**src/rtl/ssd_pkg.sv**
```systemverilog
// Shared definitions for the SSD result writer: AHB encodings,
// the SSD slave register map defaults and the writer FSM state type.
package ssd_pkg;

    localparam logic [31:0] SSD_BASE_DEF = 32'h4000_0000;
    localparam logic [31:0] MODE_OFS_DEF = 32'h0000_0004;
    localparam logic [31:0] DATA_OFS_DEF = 32'h0000_0000;
    localparam int          TIMEOUT_DEF  = 1024;

    typedef enum logic [1:0] {
        HTRANS_IDLE   = 2'b00,
        HTRANS_NONSEQ = 2'b10
    } htrans_t;

    localparam logic [2:0] HSIZE_WORD  = 3'b010;
    localparam logic       HRESP_OKAY  = 1'b0;
    localparam logic       HRESP_ERROR = 1'b1;

    typedef enum logic [2:0] {
        WR_IDLE,
        WR_A_MODE,
        WR_D_MODE,
        WR_A_DATA,
        WR_D_DATA
    } wr_state_t;

endpackage

```
**src/rtl/ssd_ahb_result_writer.sv**
```systemverilog
// AHB-Lite master turning classifier results into MODE/DATA register
// writes on the SSD slave, with dedup, sticky error and data-phase timeout.
module ssd_ahb_result_writer
    import ssd_pkg::*;
#(
    parameter logic [31:0] SSD_BASE    = SSD_BASE_DEF,
    parameter logic [31:0] MODE_OFS    = MODE_OFS_DEF,
    parameter logic [31:0] DATA_OFS    = DATA_OFS_DEF,
    parameter int          TIMEOUT_CYC = TIMEOUT_DEF,
    parameter bit          DEDUP       = 1'b1
) (
    input  logic        clk,
    input  logic        rst_n,
    input  logic        res_valid,
    output logic        res_ready,
    input  logic [4:0]  res_value,
    input  logic        res_mode,
    output logic [31:0] ahb_m_haddr,
    output logic [1:0]  ahb_m_htrans,
    output logic        ahb_m_hwrite,
    output logic [2:0]  ahb_m_hsize,
    output logic [31:0] ahb_m_hwdata,
    input  logic        ahb_m_hready,
    input  logic        ahb_m_hresp,
    output logic        busy,
    output logic        err,
    input  logic        err_clr
);

    localparam int CW = $clog2(TIMEOUT_CYC) + 1;

    wr_state_t     state_q, state_d;
    logic          hold_full_q, hold_full_d;
    logic [4:0]    hold_val_q;
    logic          hold_mode_q;
    logic [4:0]    cur_val_q, cur_val_d;
    logic          cur_mode_q, cur_mode_d;
    logic          last_vld_q, last_vld_d;
    logic [4:0]    last_val_q, last_val_d;
    logic          last_mode_q, last_mode_d;
    logic [CW-1:0] cnt_q, cnt_d;
    logic          err_q, err_d;

    logic accept;
    logic load;
    logic err_set;
    logic same_as_last;
    logic mode_needed;
    logic data_phase;
    logic abort;

    assign accept    = res_valid && !hold_full_q;
    assign res_ready = !hold_full_q;
    assign busy      = (state_q != WR_IDLE) || hold_full_q;
    assign err       = err_q;

    assign same_as_last = last_vld_q
                       && (hold_val_q == last_val_q)
                       && (hold_mode_q == last_mode_q);
    assign mode_needed  = !last_vld_q || (hold_mode_q != last_mode_q);

    // A bus error or an expired wait budget both abandon the result.
    assign data_phase = (state_q == WR_D_MODE) || (state_q == WR_D_DATA);
    assign abort      = data_phase
                     && ((ahb_m_hresp == HRESP_ERROR)
                      || (!ahb_m_hready && (cnt_q == CW'(TIMEOUT_CYC - 1))));

    always_comb begin
        state_d     = state_q;
        cur_val_d   = cur_val_q;
        cur_mode_d  = cur_mode_q;
        last_vld_d  = last_vld_q;
        last_val_d  = last_val_q;
        last_mode_d = last_mode_q;
        cnt_d       = '0;
        load        = 1'b0;
        err_set     = 1'b0;
        unique case (state_q)
            WR_IDLE: begin
                if (hold_full_q) begin
                    load       = 1'b1;
                    cur_val_d  = hold_val_q;
                    cur_mode_d = hold_mode_q;
                    if (DEDUP && same_as_last) begin
                        state_d = WR_IDLE;
                    end else if (mode_needed) begin
                        state_d = WR_A_MODE;
                    end else begin
                        state_d = WR_A_DATA;
                    end
                end
            end
            WR_A_MODE: begin
                if (ahb_m_hready) state_d = WR_D_MODE;
            end
            WR_A_DATA: begin
                if (ahb_m_hready) state_d = WR_D_DATA;
            end
            WR_D_MODE, WR_D_DATA: begin
                if (abort) begin
                    err_set    = 1'b1;
                    last_vld_d = 1'b0;
                    state_d    = WR_IDLE;
                end else if (ahb_m_hready) begin
                    if (state_q == WR_D_MODE) begin
                        state_d = WR_A_DATA;
                    end else begin
                        state_d     = WR_IDLE;
                        last_vld_d  = 1'b1;
                        last_val_d  = cur_val_q;
                        last_mode_d = cur_mode_q;
                    end
                end else begin
                    cnt_d = cnt_q + 1'b1;
                end
            end
            default: state_d = WR_IDLE;
        endcase
    end

    assign hold_full_d = accept || (hold_full_q && !load);
    assign err_d       = err_set || (err_q && !err_clr);

    always_comb begin
        ahb_m_htrans = HTRANS_IDLE;
        ahb_m_hwrite = 1'b0;
        ahb_m_haddr  = '0;
        ahb_m_hwdata = '0;
        ahb_m_hsize  = HSIZE_WORD;
        unique case (state_q)
            WR_A_MODE: begin
                ahb_m_htrans = HTRANS_NONSEQ;
                ahb_m_hwrite = 1'b1;
                ahb_m_haddr  = SSD_BASE + MODE_OFS;
            end
            WR_A_DATA: begin
                ahb_m_htrans = HTRANS_NONSEQ;
                ahb_m_hwrite = 1'b1;
                ahb_m_haddr  = SSD_BASE + DATA_OFS;
            end
            WR_D_MODE: ahb_m_hwdata = {31'b0, cur_mode_q};
            WR_D_DATA: ahb_m_hwdata = {27'b0, cur_val_q};
            default: ;
        endcase
    end

    always_ff @(posedge clk or negedge rst_n) begin
        if (!rst_n) begin
            state_q     <= WR_IDLE;
            hold_full_q <= 1'b0;
            hold_val_q  <= '0;
            hold_mode_q <= 1'b0;
            cur_val_q   <= '0;
            cur_mode_q  <= 1'b0;
            last_vld_q  <= 1'b0;
            last_val_q  <= '0;
            last_mode_q <= 1'b0;
            cnt_q       <= '0;
            err_q       <= 1'b0;
        end else begin
            state_q     <= state_d;
            hold_full_q <= hold_full_d;
            cur_val_q   <= cur_val_d;
            cur_mode_q  <= cur_mode_d;
            last_vld_q  <= last_vld_d;
            last_val_q  <= last_val_d;
            last_mode_q <= last_mode_d;
            cnt_q       <= cnt_d;
            err_q       <= err_d;
            if (accept) begin
                hold_val_q  <= res_value;
                hold_mode_q <= res_mode;
            end
        end
    end

endmodule

```
**config.mk**
```make
export PLATFORM = asap7
export DESIGN_NAME = ssd_ahb_result_writer
export DESIGN_NICKNAME = d
export VERILOG_FILES = /design/src/rtl/ssd_pkg.sv /design/src/rtl/ssd_ahb_result_writer.sv
export SDC_FILE = /design/constraint.sdc
export NUM_CORES = 1
export LEC_CHECK = 0
export BUFFER_PORTS_ARGS = -buffer_cell BUFx2_ASAP7_75t_R
export CORE_MARGIN = 1.2
export CORE_UTILIZATION = 51
export CORNER = BC
export DETAILED_ROUTE_END_ITERATION = 10
export PLACE_DENSITY = 0.81
export REMOVE_ABC_BUFFERS = 1
export SKIP_LAST_GASP = 1
export SYNTH_ARGS = -nofsm -noshare
export SYNTH_HDL_FRONTEND = slang
export SYNTH_SLANG_ARGS = --single-unit
```
**constraint.sdc**
```tcl
# times in ps, capacitances in fF
create_clock -name clk -period 230 [get_ports clk]
set_input_delay 34.5 -clock clk [delete_from_list [all_inputs] [get_ports clk]]
set_output_delay 34.5 -clock clk [all_outputs]
set_load 2 [all_outputs]
```
# == After elaboration in Yosys (flattened, before gate mapping) ==
# Cells that the tools add are included.
# Widths: inputs -> output; s select.
# classes
addsub,1
n_eq_ne,13
mux,23
bitwise,2
n_reduce_logical,27
# op_table
cell,count
$pmux 31 s2,1
$mux 11,3
$mux 3,5
$pmux 3 s4,1
$add 11x1->11 const B,1
$eq 11x10->1 const B,1
$pmux 5 s2,1
$mux 1,8
$mux 2,4
$ne 2x2->1 const B,4
$reduce_and 4->1,2
$logic_and 1x1->1,7
$eq 3x2->1 const B,2
$logic_or 1x1->1,6
$eq 5x5->1,1
$logic_not 1->1,5
$reduce_or 2->1,2
$eq 3x1->1 const B,1
$eq 3x3->1 const B,1
$logic_not 3->1,1
$ne 3x3->1 const B,1
$reduce_and 3->1,1
$reduce_bool 3->1,1
$not 1->1,2
other kinds (4),4
# word_totals
reg_bits,35
input_bits,12
out_inout_bits,73
word_cells,77

# == Logic depth before layout (Yosys ltp) ==
# Gate-level depths: netlist of run 1.
# logic_depth
ltp_word,7
mapped_depth,8
depth_no_buf,5

# == Worst setup path after synthesis of run 1 ==
# No wires, ideal clock.
# synth_path
path_type,flip-flop to flip-flop
start,register cnt_q[1]
end,register state_q[1]
setup_time_ps,15.2
t_arrival_ps,205.4
required_time_ps,214.8
setup_slack_ps,9.4
path_stages_with_launch,7
path_buffers,1
synth_period_minus_slack_ps,220.6
path_cell_list,DFFASRHQNx1 OR5x1 OR5x1 BUFx3 OA211x2 OR2x2 AOI22x1
# synth_between
elab_chain_cells,6
elab_cells_between_ends,8
cone_classes,eq/ne (2); mux (2); reduce/logical (4)
# synth_rtl
element,line,rtl
start: declaration,ssd_ahb_result_writer.sv:41,"logic [CW-1:0] cnt_q, cnt_d;"
start signal: assignment,ssd_ahb_result_writer.sv:168,cnt_q <= cnt_d;
$eq 11x10->1 *,ssd_ahb_result_writer.sv:66,|| (!ahb_m_hready && (cnt_q == CW'(TIMEOUT_CYC - 1))));
$logic_and 1x1->1 *,ssd_ahb_result_writer.sv:66,
$logic_or 1x1->1 *,ssd_ahb_result_writer.sv:66,
$logic_and 1x1->1 *,ssd_ahb_result_writer.sv:65,&& ((ahb_m_hresp == HRESP_ERROR)
$ne 3x3->1 (no source line) / $mux 3 (equally long branches),-,
$reduce_and 4->1 (no source line) / $pmux 3 s4 (equally long branches),-,
end signal: assignment,ssd_ahb_result_writer.sv:161,state_q <= state_d;
end: declaration,ssd_ahb_result_writer.sv:32,"wr_state_t state_q, state_d;"
# Mark *: on every way between the ends. The rest lies on a longest branch, timed or not.
# A chain may end at the register's enable or synchronous reset.

# == Worst setup path after layout of run 1 ==
# layout_path
start,register state_q[2]
end,output port ahb_m_hwdata[4]
# layout_between
elab_chain_cells,2
elab_cells_between_ends,3
cone_classes,eq/ne (2); mux (1)
# layout_rtl
element,line,rtl
$eq 3x3->1 / $eq 3x2->1 (equally long branches),ssd_ahb_result_writer.sv:130,unique case (state_q)
$pmux 5 s2 *,ssd_ahb_result_writer.sv:130,
end: declaration,ssd_ahb_result_writer.sv:22,"output logic [31:0] ahb_m_hwdata,"
# Marked as above.

==> flow_summary.toml, run 1 <==
[run_status]
outcome = "completed"

[routing]
num_vias = 1939
viasPerCell = 5.51
drt_iter0_markers = 17
wirelength_um = 543
drt_pass1_iterations = 2
post_drt_wl_per_cell_um = 1.54
antenna_left = 0
drc = 0

[grt]
grt_pass1_vias = 1863
grt_pass1_wl_um = 860
grt_max_degree = 36
track_usage = 0.0654
grt_overflow_total = 0

[die]
start_util = 0.533
die_height_um = 10.2
die_area_sq_um = 104
io_pins = 85
coreArea_sq_um = 58.4
rows = 28
die_x_um = 10.2

[timing]
drv_slew = 0
rsz0062_at_grt = "no"
fin_crit_ps = 221
fin_worst_hold_slack_ps = 7.63
setup-tns-final_ps = 0
fin_worst_skew_ps = 3.21
worstMarginPinSlew_ps = 124
fmax_ghz = 4.52
fin_crit_sh = 0.963
slew-limit-headroom = 0.614
setup_violations = 0
hold_viol_final = 0

[clock_tree]
cts_resized = 0
cts_sinks = 35
cts.path.max_buffers = 2
cts_tree = "built"
cts_root_buf = "BUFx2"
cts_buffers = 5
clk_latency_ps = 38
htreeDepth = 2
clk_pin_slew_worst_paths_ps = 24

[worst_hold_path]
hp-start = "res_value[4]"
hold_end = "hold_val_q[4]"
hold_class = "input pin to flop"
holdPathStages = 2

[synthesis]
synth_comb_area_leader = "buffers and inverters"
synth_simple_gate_area_frac = 0.188
async_flop_share = 1.00
synth_area_leaders = "DFFASRHQNx1 43%, BUFx2 16%, AOI21x1 5.6%, AND3x1 5.1%, NAND2x1 4.8%"
synth_area_leader_cell = "DFFASRHQNx1"
yosysSeqAreaShare = 0.427
synth-adder-area-share = 0
ys_top_cells_by_count = "68 x BUFx2, 35 x DFFASRHQNx1, 18 x AND3x1"
yosysMostFrequentCell = "BUFx2"
synth_compound_area_frac = 0.147
synth-xor-area-share = 0.0464
synth_top_area_frac = 0.427
synthCells = 234
synth_ff_type = "DFFASRHQNx1"
ys_seq_elements = 35
yosysWarnings = 1
syn_area_sq_um = 31.1
postSynthAreaPerCell_sq_um = 0.133
synth_cell_type_count = 30

[power]
p_comb_frac = 0.477
ir_worst_vdd_v = 0.00597
p_seq_frac = 0.372
p_switching_mw = 0.406
power.density_mw_per_mm2 = 30100
clkPwrFrac = 0.151
p_leak_nw = 15.9
intPower_mw = 0.639
p_sw_frac = 0.388

[placement]
postPlaceCellArea_sq_um = 33.7
post-place-cells = 342
hpwl_um = 435
port_buffers = 23
gp_congestion = 0.557

[critical_path]
crit_fanout = 7
r2r_end = "cnt_q[10]"
required_ps = 196
cp-start-kind = "flop"
cp_data_arrival_time_ps = 187
rrSetupSlack_ps = 22
slowest_delay_ps = 61
path_cells = "OR3x1 -> BUFx3 -> NOR2x1 -> BUFx2"
cpMaxStageDelayCell = "DFFASRHQNx1"
reg2reg_from = "cnt_q[1]"
ff2ff_path_depth = 6
cp-end-kind = "primary output"
critical_path_class = "flop to primary output"

[final_layout]
nets = 307
final_cells = 352
diodes = 0
stdcell_area_sq_um = 34.8
area_delta_synth_final_pct = 11.8
fillers = 325
drive_above_1_share = 0.260

[run]
max-cap-violations = 0
logic make-up after synthesis:
family / after synthesis
DFF: 35
other: 2
buffers and inverters: 84
AOI/OAI and AO/OA: 41
and+or+nand+nor: 63
xor gates and xnor gates: 9
state kept, by name, indices dropped and copies added, names as in the netlist:
register and cells:
hold_full_q 1, hold_mode_q 1, last_val_q 5, cur_mode_q 1, err 1, last_vld_q 1
last_mode_q 1, state_q 3, cur_val_q 5, cnt_q 11, hold_val_q 5
metal layers:
| metal | wire (um) | vias up | track usage | share of wire |
|---|---|---|---|---|
| M4 | 79 | 47 | 0.0346 | 0.15 |
| M1 | - | 723 | - | - |
| M5 | 47 | 0 | 0.0397 | 0.087 |
| M2 | 179 | 1031 | 0.130 | 0.33 |
| M6 | 0 | 0 | 0 | 0 |
| M3 | 236 | 138 | 0.120 | 0.43 |
| M7 | 0 | - | 0 | 0 |
critical path: cells and delay by family, from the launching register on:
family | cells | cell delay, ps
flops | 1 | 61
buf+inv | 2 | 39
simple gates | 2 | 47
per-stage QoR:
stage / power [mW] / setup WS, ps / utilization
after global routing: 1.09 / 1.56 / 0.595
final: 1.05 / 8.55 / 0.595
after global placement: 0.876 / 29.2 / 0.578
after detailed placement: 0.884 / 25.1 / 0.578
after floorplan: 0.791 / -2.11 / -
after CTS: 1.04 / 4.61 / 0.594
power groups by stage:
stage	clock [mW]	sequential, mW	combinational, mW
finish	0.157	0.389	0.498
global route	0.166	0.396	0.524
floorplan	0	0.397	0.394
global placement	0	0.405	0.471
detailed placement	0	0.407	0.477
CTS	0.159	0.394	0.490
worst max-delay path by stage:
stage                    start              end  depth (start not counted)
floorplan             cnt_q[1]       state_q[1]                          5
global placement      cnt_q[1]        cnt_q[10]                          6
detailed placement    cnt_q[1]        cnt_q[10]                          6
CTS                 state_q[0]  ahb_m_hwdata[2]                          5
global route        state_q[2]  ahb_m_hwdata[2]                          4
finish              state_q[2]  ahb_m_hwdata[4]                          4
layout by cell type (no fill, tap or decap), types with 3 or more instances in the layout:
cell and count:
XNOR2x2 7, OA21x2 14, TIELOx1 60, NOR2x1 7, TIEHIx1 36, AOI21x1 15, INVx1 13, BUFx2 28
OR3x4 3, AO21x1 3, DFFASRHQNx1 35, OR2x2 4, OAI21x1 4, BUFx3 8, AND2x2 4, NAND2x1 17
AND3x1 18
area by class of cell:
| cell class | count | area (sq um) | share of cell area |
|---|---|---|---|
| inverter | 13 | 0.569 | 0.0164 |
| tie | 96 | 4.20 | 0.121 |
| clock inverter | 1 | 0.0729 | 0.00210 |
| tap | 56 | 1.63 | 0.0470 |
| clock buffer | 7 | 0.773 | 0.0222 |
| sequential | 35 | 13.3 | 0.382 |
| multi-input combinational | 113 | 11.9 | 0.341 |
| timing repair buffer | 31 | 2.38 | 0.0684 |
what timing repair did:
| action | CTS | global route |
|---|---|---|
| setup buffers | 1 | 1 |
| setup endpoints to repair | 3 | 4 |
| hold buffers | 0 | 0 |
Note: power is estimated with default switching activity, not from simulation.
==> run 2: changes to the inputs <==
- ABC_AREA: not set -> 1
- CORE_UTILIZATION: 51 -> 52
- PLACE_DENSITY: 0.81 -> 0.82
==> run 2 against run 1 <==
  * Via count is 2.1% higher
  * Flip-flop and latch count is the same
  * Synthesized area rose by 2.1%
  * Largest cell class unchanged
==> flow_summary.toml, run 2 <==
[power]
ir_worst_vdd_v = 0.00484
p_sw_frac = 0.403
intPower_mw = 0.576
p_seq_frac = 0.381
p_switching_mw = 0.389
clkPwrFrac = 0.153
p_comb_frac = 0.466
p_leak_nw = 14.4
power.density_mw_per_mm2 = 27400

[final_layout]
nets = 325
stdcell_area_sq_um = 35.3
layout_common_cells = "60 x TIELOx1, 36 x TIEHIx1, 35 x DFFASRHQNx1"
regMostFlops = "cnt_q"
postLayoutCoreUtil = 0.604
area_delta_synth_final_pct = 11.1
diodes = 0
fillers = 330
largest_reg_flops = 11
final_common_cell = "TIELOx1"
drive_above_1_share = 0.217

[critical_path]
cp_data_arrival_time_ps = 180
rrSetupSlack_ps = 22
cp-start-kind = "flop"
cp-end-kind = "primary output"
slowest_delay_ps = 50
crit_fanout = 6
critical_path_class = "flop to primary output"
cpMaxStageDelayCell = "DFFASRHQNx1"
path_cells = "INVx2 -> AND3x1 -> BUFx3 -> AO22x1 -> BUFx2"
required_ps = 196

[timing]
hold_viol_final = 0
drv_slew = 0
slew-limit-headroom = 0.624
worstMarginPinSlew_ps = 120
setup_violations = 0
rsz0062_at_grt = "no"
fin_crit_ps = 215
fin_ws_ps = 15.2
setup-tns-final_ps = 0
fin_crit_sh = 0.934
fmax_ghz = 4.66
fin_worst_skew_ps = 3.60

[die]
start_util = 0.544
die_x_um = 10.2
die_area_sq_um = 104
io_pins = 85
coreArea_sq_um = 58.4
rows = 28
die_height_um = 10.2

[placement]
port_buffers = 23
hpwl_um = 419
gp_congestion = 0.565
postPlaceCellArea_sq_um = 34.4
pre_cts_ws_ps = 26.7

[routing]
num_vias = 1980
antenna_left = 0
drt_iter0_markers = 44
viasPerCell = 5.35
wirelength_um = 515
post_drt_wl_per_cell_um = 1.39
drc = 0
drt_pass1_iterations = 2

[synthesis]
synth_top_area_frac = 0.418
postSynthAreaPerCell_sq_um = 0.126
synth_cell_type_count = 24
synth-adder-area-share = 0
synth_area_leader_cell = "DFFASRHQNx1"
synth-xor-area-share = 0.0354
async_flop_share = 1.00
synth_simple_gate_area_frac = 0.222
yosysSeqAreaShare = 0.418
synth_comb_area_leader = "simple AND/OR/NAND/NOR gates"
ys_top_cells_by_count = "65 x BUFx2, 35 x DFFASRHQNx1, 26 x INVx1, 26 x NOR2x1, 21 x AO21x1"
synthCells = 253
synth_ff_type = "DFFASRHQNx1"
ys_seq_elements = 35
yosysWarnings = 1
synth_compound_area_frac = 0.130
synth_area_leaders = "DFFASRHQNx1 42%, BUFx2 15%, NOR2x1 7.2%, AO21x1 5.8%, OAI21x1 4.4%"
syn_area_sq_um = 31.8
yosysMostFrequentCell = "BUFx2"

[clock_tree]
cts_resized = 0
cts_buffers = 5
cts_root_buf = "BUFx2"
clk_pin_slew_worst_paths_ps = 26
cts_sinks = 35
htreeDepth = 2
cts.path.max_buffers = 2
clk_latency_ps = 39
cts_tree = "built"

[run]
max-cap-violations = 0

[grt]
track_usage = 0.0631
grt_max_degree = 36
grt_overflow_total = 0
grt_pass1_wl_um = 829
grt_pass1_vias = 1954

[worst_hold_path]
hold_class = "input pin to flop"

[run_status]
outcome = "completed"
[run 2: power groups by stage]
stage	sequential, mW	combinational, mW	clock, mW
after floorplan	0.371	0.379	0
after global placement	0.376	0.443	0
after detailed placement	0.377	0.447	0
after CTS	0.368	0.452	0.149
after global routing	0.374	0.476	0.157
final	0.368	0.450	0.147
[run 2: cell families after synthesis]
group           Yosys count
other cells               2
buf+inv                  94
flops                    35
simple gates             74
compound gates           41
xor+xnor                  7
[run 2: worst max-delay path: cells and delay by family, from the launching register on]
family                 cells  cell delay [ps]
AO/OA/AOI/OAI              1               17
buffers and inverters      3               46
flip-flops                 1               50
AND/OR/NAND/NOR            1               27
[run 2: stage by stage]
stage	power, mW	instances	hold WS [ps]
floorplan	0.750	280	17.6
global placement	0.818	360	39.8
detailed placement	0.823	360	40.5
CTS	0.969	370	4.36
global route	1.01	370	1.36
finish	0.965	370	4.63
[run 2: final timing paths]
path | cells after the start | to | startpoint
min in group asynchronous | 1 | cnt_q[2] | rst_n
max in group asynchronous | 1 | cnt_q[10] | rst_n
hold reg to reg | 1 | err | err
setup / recovery | 5 | ahb_m_hwdata[0] | state_q[2]
setup reg to reg | 7 | cnt_q[6] | cnt_q[0]
hold / removal | 2 | hold_val_q[3] | res_value[3]
[run 2: layer usage]
metal	wire length (um)	track usage
M6	0	0
M2	167	0.119
M5	58	0.0430
M4	59	0.0318
M3	230	0.119
M7	0	0
[run 2: area by class of cell]
class / instances / area (sq um) / share of cell area
clock buffer: 7 / 0.671 / 0.0190
clock inverter: 1 / 0.0875 / 0.00248
inverter: 27 / 1.20 / 0.0339
multi-input combinational: 122 / 12.3 / 0.348
sequential: 35 / 13.3 / 0.376
tap: 56 / 1.63 / 0.0463
tie: 96 / 4.20 / 0.119
timing repair buffer: 26 / 1.92 / 0.0546
[run 2: what timing repair did]
| action | in CTS | in global routing |
|---|---|---|
| setup endpoints to repair | 1 | 0 |
| hold endpoints to repair | 1 | 0 |
| setup buffers | 1 | 0 |
| hold buffers | 1 | 0 |
==> run 3: changes to the inputs <==
- REMOVE_ABC_BUFFERS: 1 -> not set
==> run 3 against run 2 <==
  * Non-clock buffer count shrank 1
  * First-iteration DRC count down 27%
  * Largest power group unchanged
  * Routed wire length is 4.5% higher
  * Cell count is 0.27% lower
  * Fmax grew 3.4%
  * Global-route usage rose by 0.058 points
  * Power is 0.42% higher
  * Highest routed layer unchanged
  * Critical path type unchanged
==> flow_summary.toml, run 3 (synthesized netlist as in run 2, its figures left out) <==
[worst_hold_path]
hp-start = "res_value[0]"
hold_end = "hold_val_q[0]"
holdPathStages = 2
hold_class = "input pin to flop"

[critical_path]
required_ps = 196
cp_data_arrival_time_ps = 173
r2r_end = "cnt_q[6]"
crit_fanout = 9
reg2reg_from = "cnt_q[4]"
path_cells = "AND3x1 -> AO22x1 -> BUFx2"
critical_path_class = "flop to primary output"
ff2ff_path_depth = 7
slowest_delay_ps = 56
cp-end-kind = "primary output"
rrSetupSlack_ps = 24
cp-start-kind = "flop"
cpMaxStageDelayCell = "DFFASRHQNx1"

[power]
finalPower_mw = 0.969
power.density_mw_per_mm2 = 27500
p_leak_nw = 14.3
ir_worst_vdd_v = 0.00684

[timing]
setup_violations = 0
fin_worst_skew_ps = 4.04
slew-limit-headroom = 0.637
fin_crit_sh = 0.904
rsz0062_at_grt = "no"
fin_ws_ps = 22.2
drv_slew = 0
fmax_ghz = 4.81
setup-tns-final_ps = 0
hold_viol_final = 0
fin_crit_ps = 208
worstMarginPinSlew_ps = 116
fin_worst_hold_slack_ps = 4.56

[clock_tree]
cts.path.max_buffers = 2
cts_root_buf = "BUFx2"
cts_buffers = 5
cts_resized = 0
cts_setup_buffers = 0
cts_hold_buf = 1
htreeDepth = 2
cts_tree = "built"
clk_latency_ps = 39
clk_pin_slew_worst_paths_ps = 27
cts_sinks = 35

[final_layout]
final_common_cell = "TIELOx1"
largest_reg_flops = 11
stdcell_area_sq_um = 35.2
fillers = 347
layout_common_cells = "60 x TIELOx1, 36 x TIEHIx1, 35 x DFFASRHQNx1"
area_delta_synth_final_pct = 10.8
diodes = 0
regMostFlops = "cnt_q"
nets = 324
drive_above_1_share = 0.214

[routing]
viasPerCell = 5.21
post_drt_wl_per_cell_um = 1.46
drc = 0
antenna_left = 0
wirelength_um = 538
drt_pass1_iterations = 3
drt_iter0_markers = 32
num_vias = 1921

[die]
coreArea_sq_um = 58.4
die_height_um = 10.2
start_util = 0.544
rows = 28
io_pins = 85
die_x_um = 10.2
die_area_sq_um = 104

[placement]
pre_cts_ws_ps = 28.1
hpwl_um = 435
gp_congestion = 0.540
port_buffers = 23
postPlaceCellArea_sq_um = 34.4

[grt]
grt_pass1_wl_um = 835
track_usage = 0.0636
grt_pass1_vias = 1888
grt_max_degree = 36
grt_overflow_total = 0

[run_status]
outcome = "completed"

[run]
max-cap-violations = 0
[run 3: cell count changes in the layout (fill, tap and decap cells not counted)]
cell / previous run / this run
BUFx2: 30 / 29
INVx5: 0 / 1
INVx3: 0 / 1
INVx4: 1 / 0
BUFx3: 2 / 1
[run 3: how the worst max path moves through the flow]
stage	slack, ps	cells past startpoint	to	start
after global routing	13	4	ahb_m_hwdata[0]	state_q[2]
final	22	3	ahb_m_hwdata[0]	state_q[0]
after CTS	21	4	ahb_m_hwdata[0]	state_q[2]
after detailed placement	28	7	cnt_q[1]	cnt_q[4]
after floorplan	37	7	cnt_q[1]	state_q[2]
after global placement	32	7	cnt_q[3]	cnt_q[0]
[run 3: worst max-delay path, delay by kind of cell (launching register included)]
family | cells | cell delay [ps]
buffers and inverters | 1 | 15
flip-flops | 1 | 56
AO/OA/AOI/OAI | 1 | 23
AND/OR/NAND/NOR | 1 | 39
[run 3: area by class of cell]
type                    instances  area (sq um)  share of cell area
inverters                      27          1.20              0.0340
clock buffers                   6         0.598              0.0170
multi-input cells             122          12.3               0.349
repair buffers                 25          1.84              0.0522
clock inverters                 2         0.175             0.00497
well taps                      56          1.63              0.0464
tie cells                      96          4.20               0.119
flip-flops and latches         35          13.3               0.377
[run 3: stage by stage]
| step | utilization | std cells |
|---|---|---|
| after floorplan | - | 347 |
| after global placement | 0.588 | 360 |
| after detailed placement | 0.588 | 360 |
| after CTS | 0.603 | 369 |
| after global routing | 0.603 | 369 |
| final | 0.603 | 369 |
[run 3: routing by layer]
metal | track usage | routed length [um] | up-vias
M2 | 0.118 | 180 | 1006
M4 | 0.0430 | 91 | 35
M5 | 0.0298 | 34 | 0
M7 | 0 | 0 | -
M6 | 0 | 0 | 0
M3 | 0.123 | 232 | 137
M1 | - | - | 743
[run 3: where the power goes]
part / internal [mW] / leakage, nW / switching [mW]
sequential: 0.300 / 3.85 / 0.0705
clock: 0.0649 / 0.576 / 0.0833
combinational: 0.208 / 9.91 / 0.242
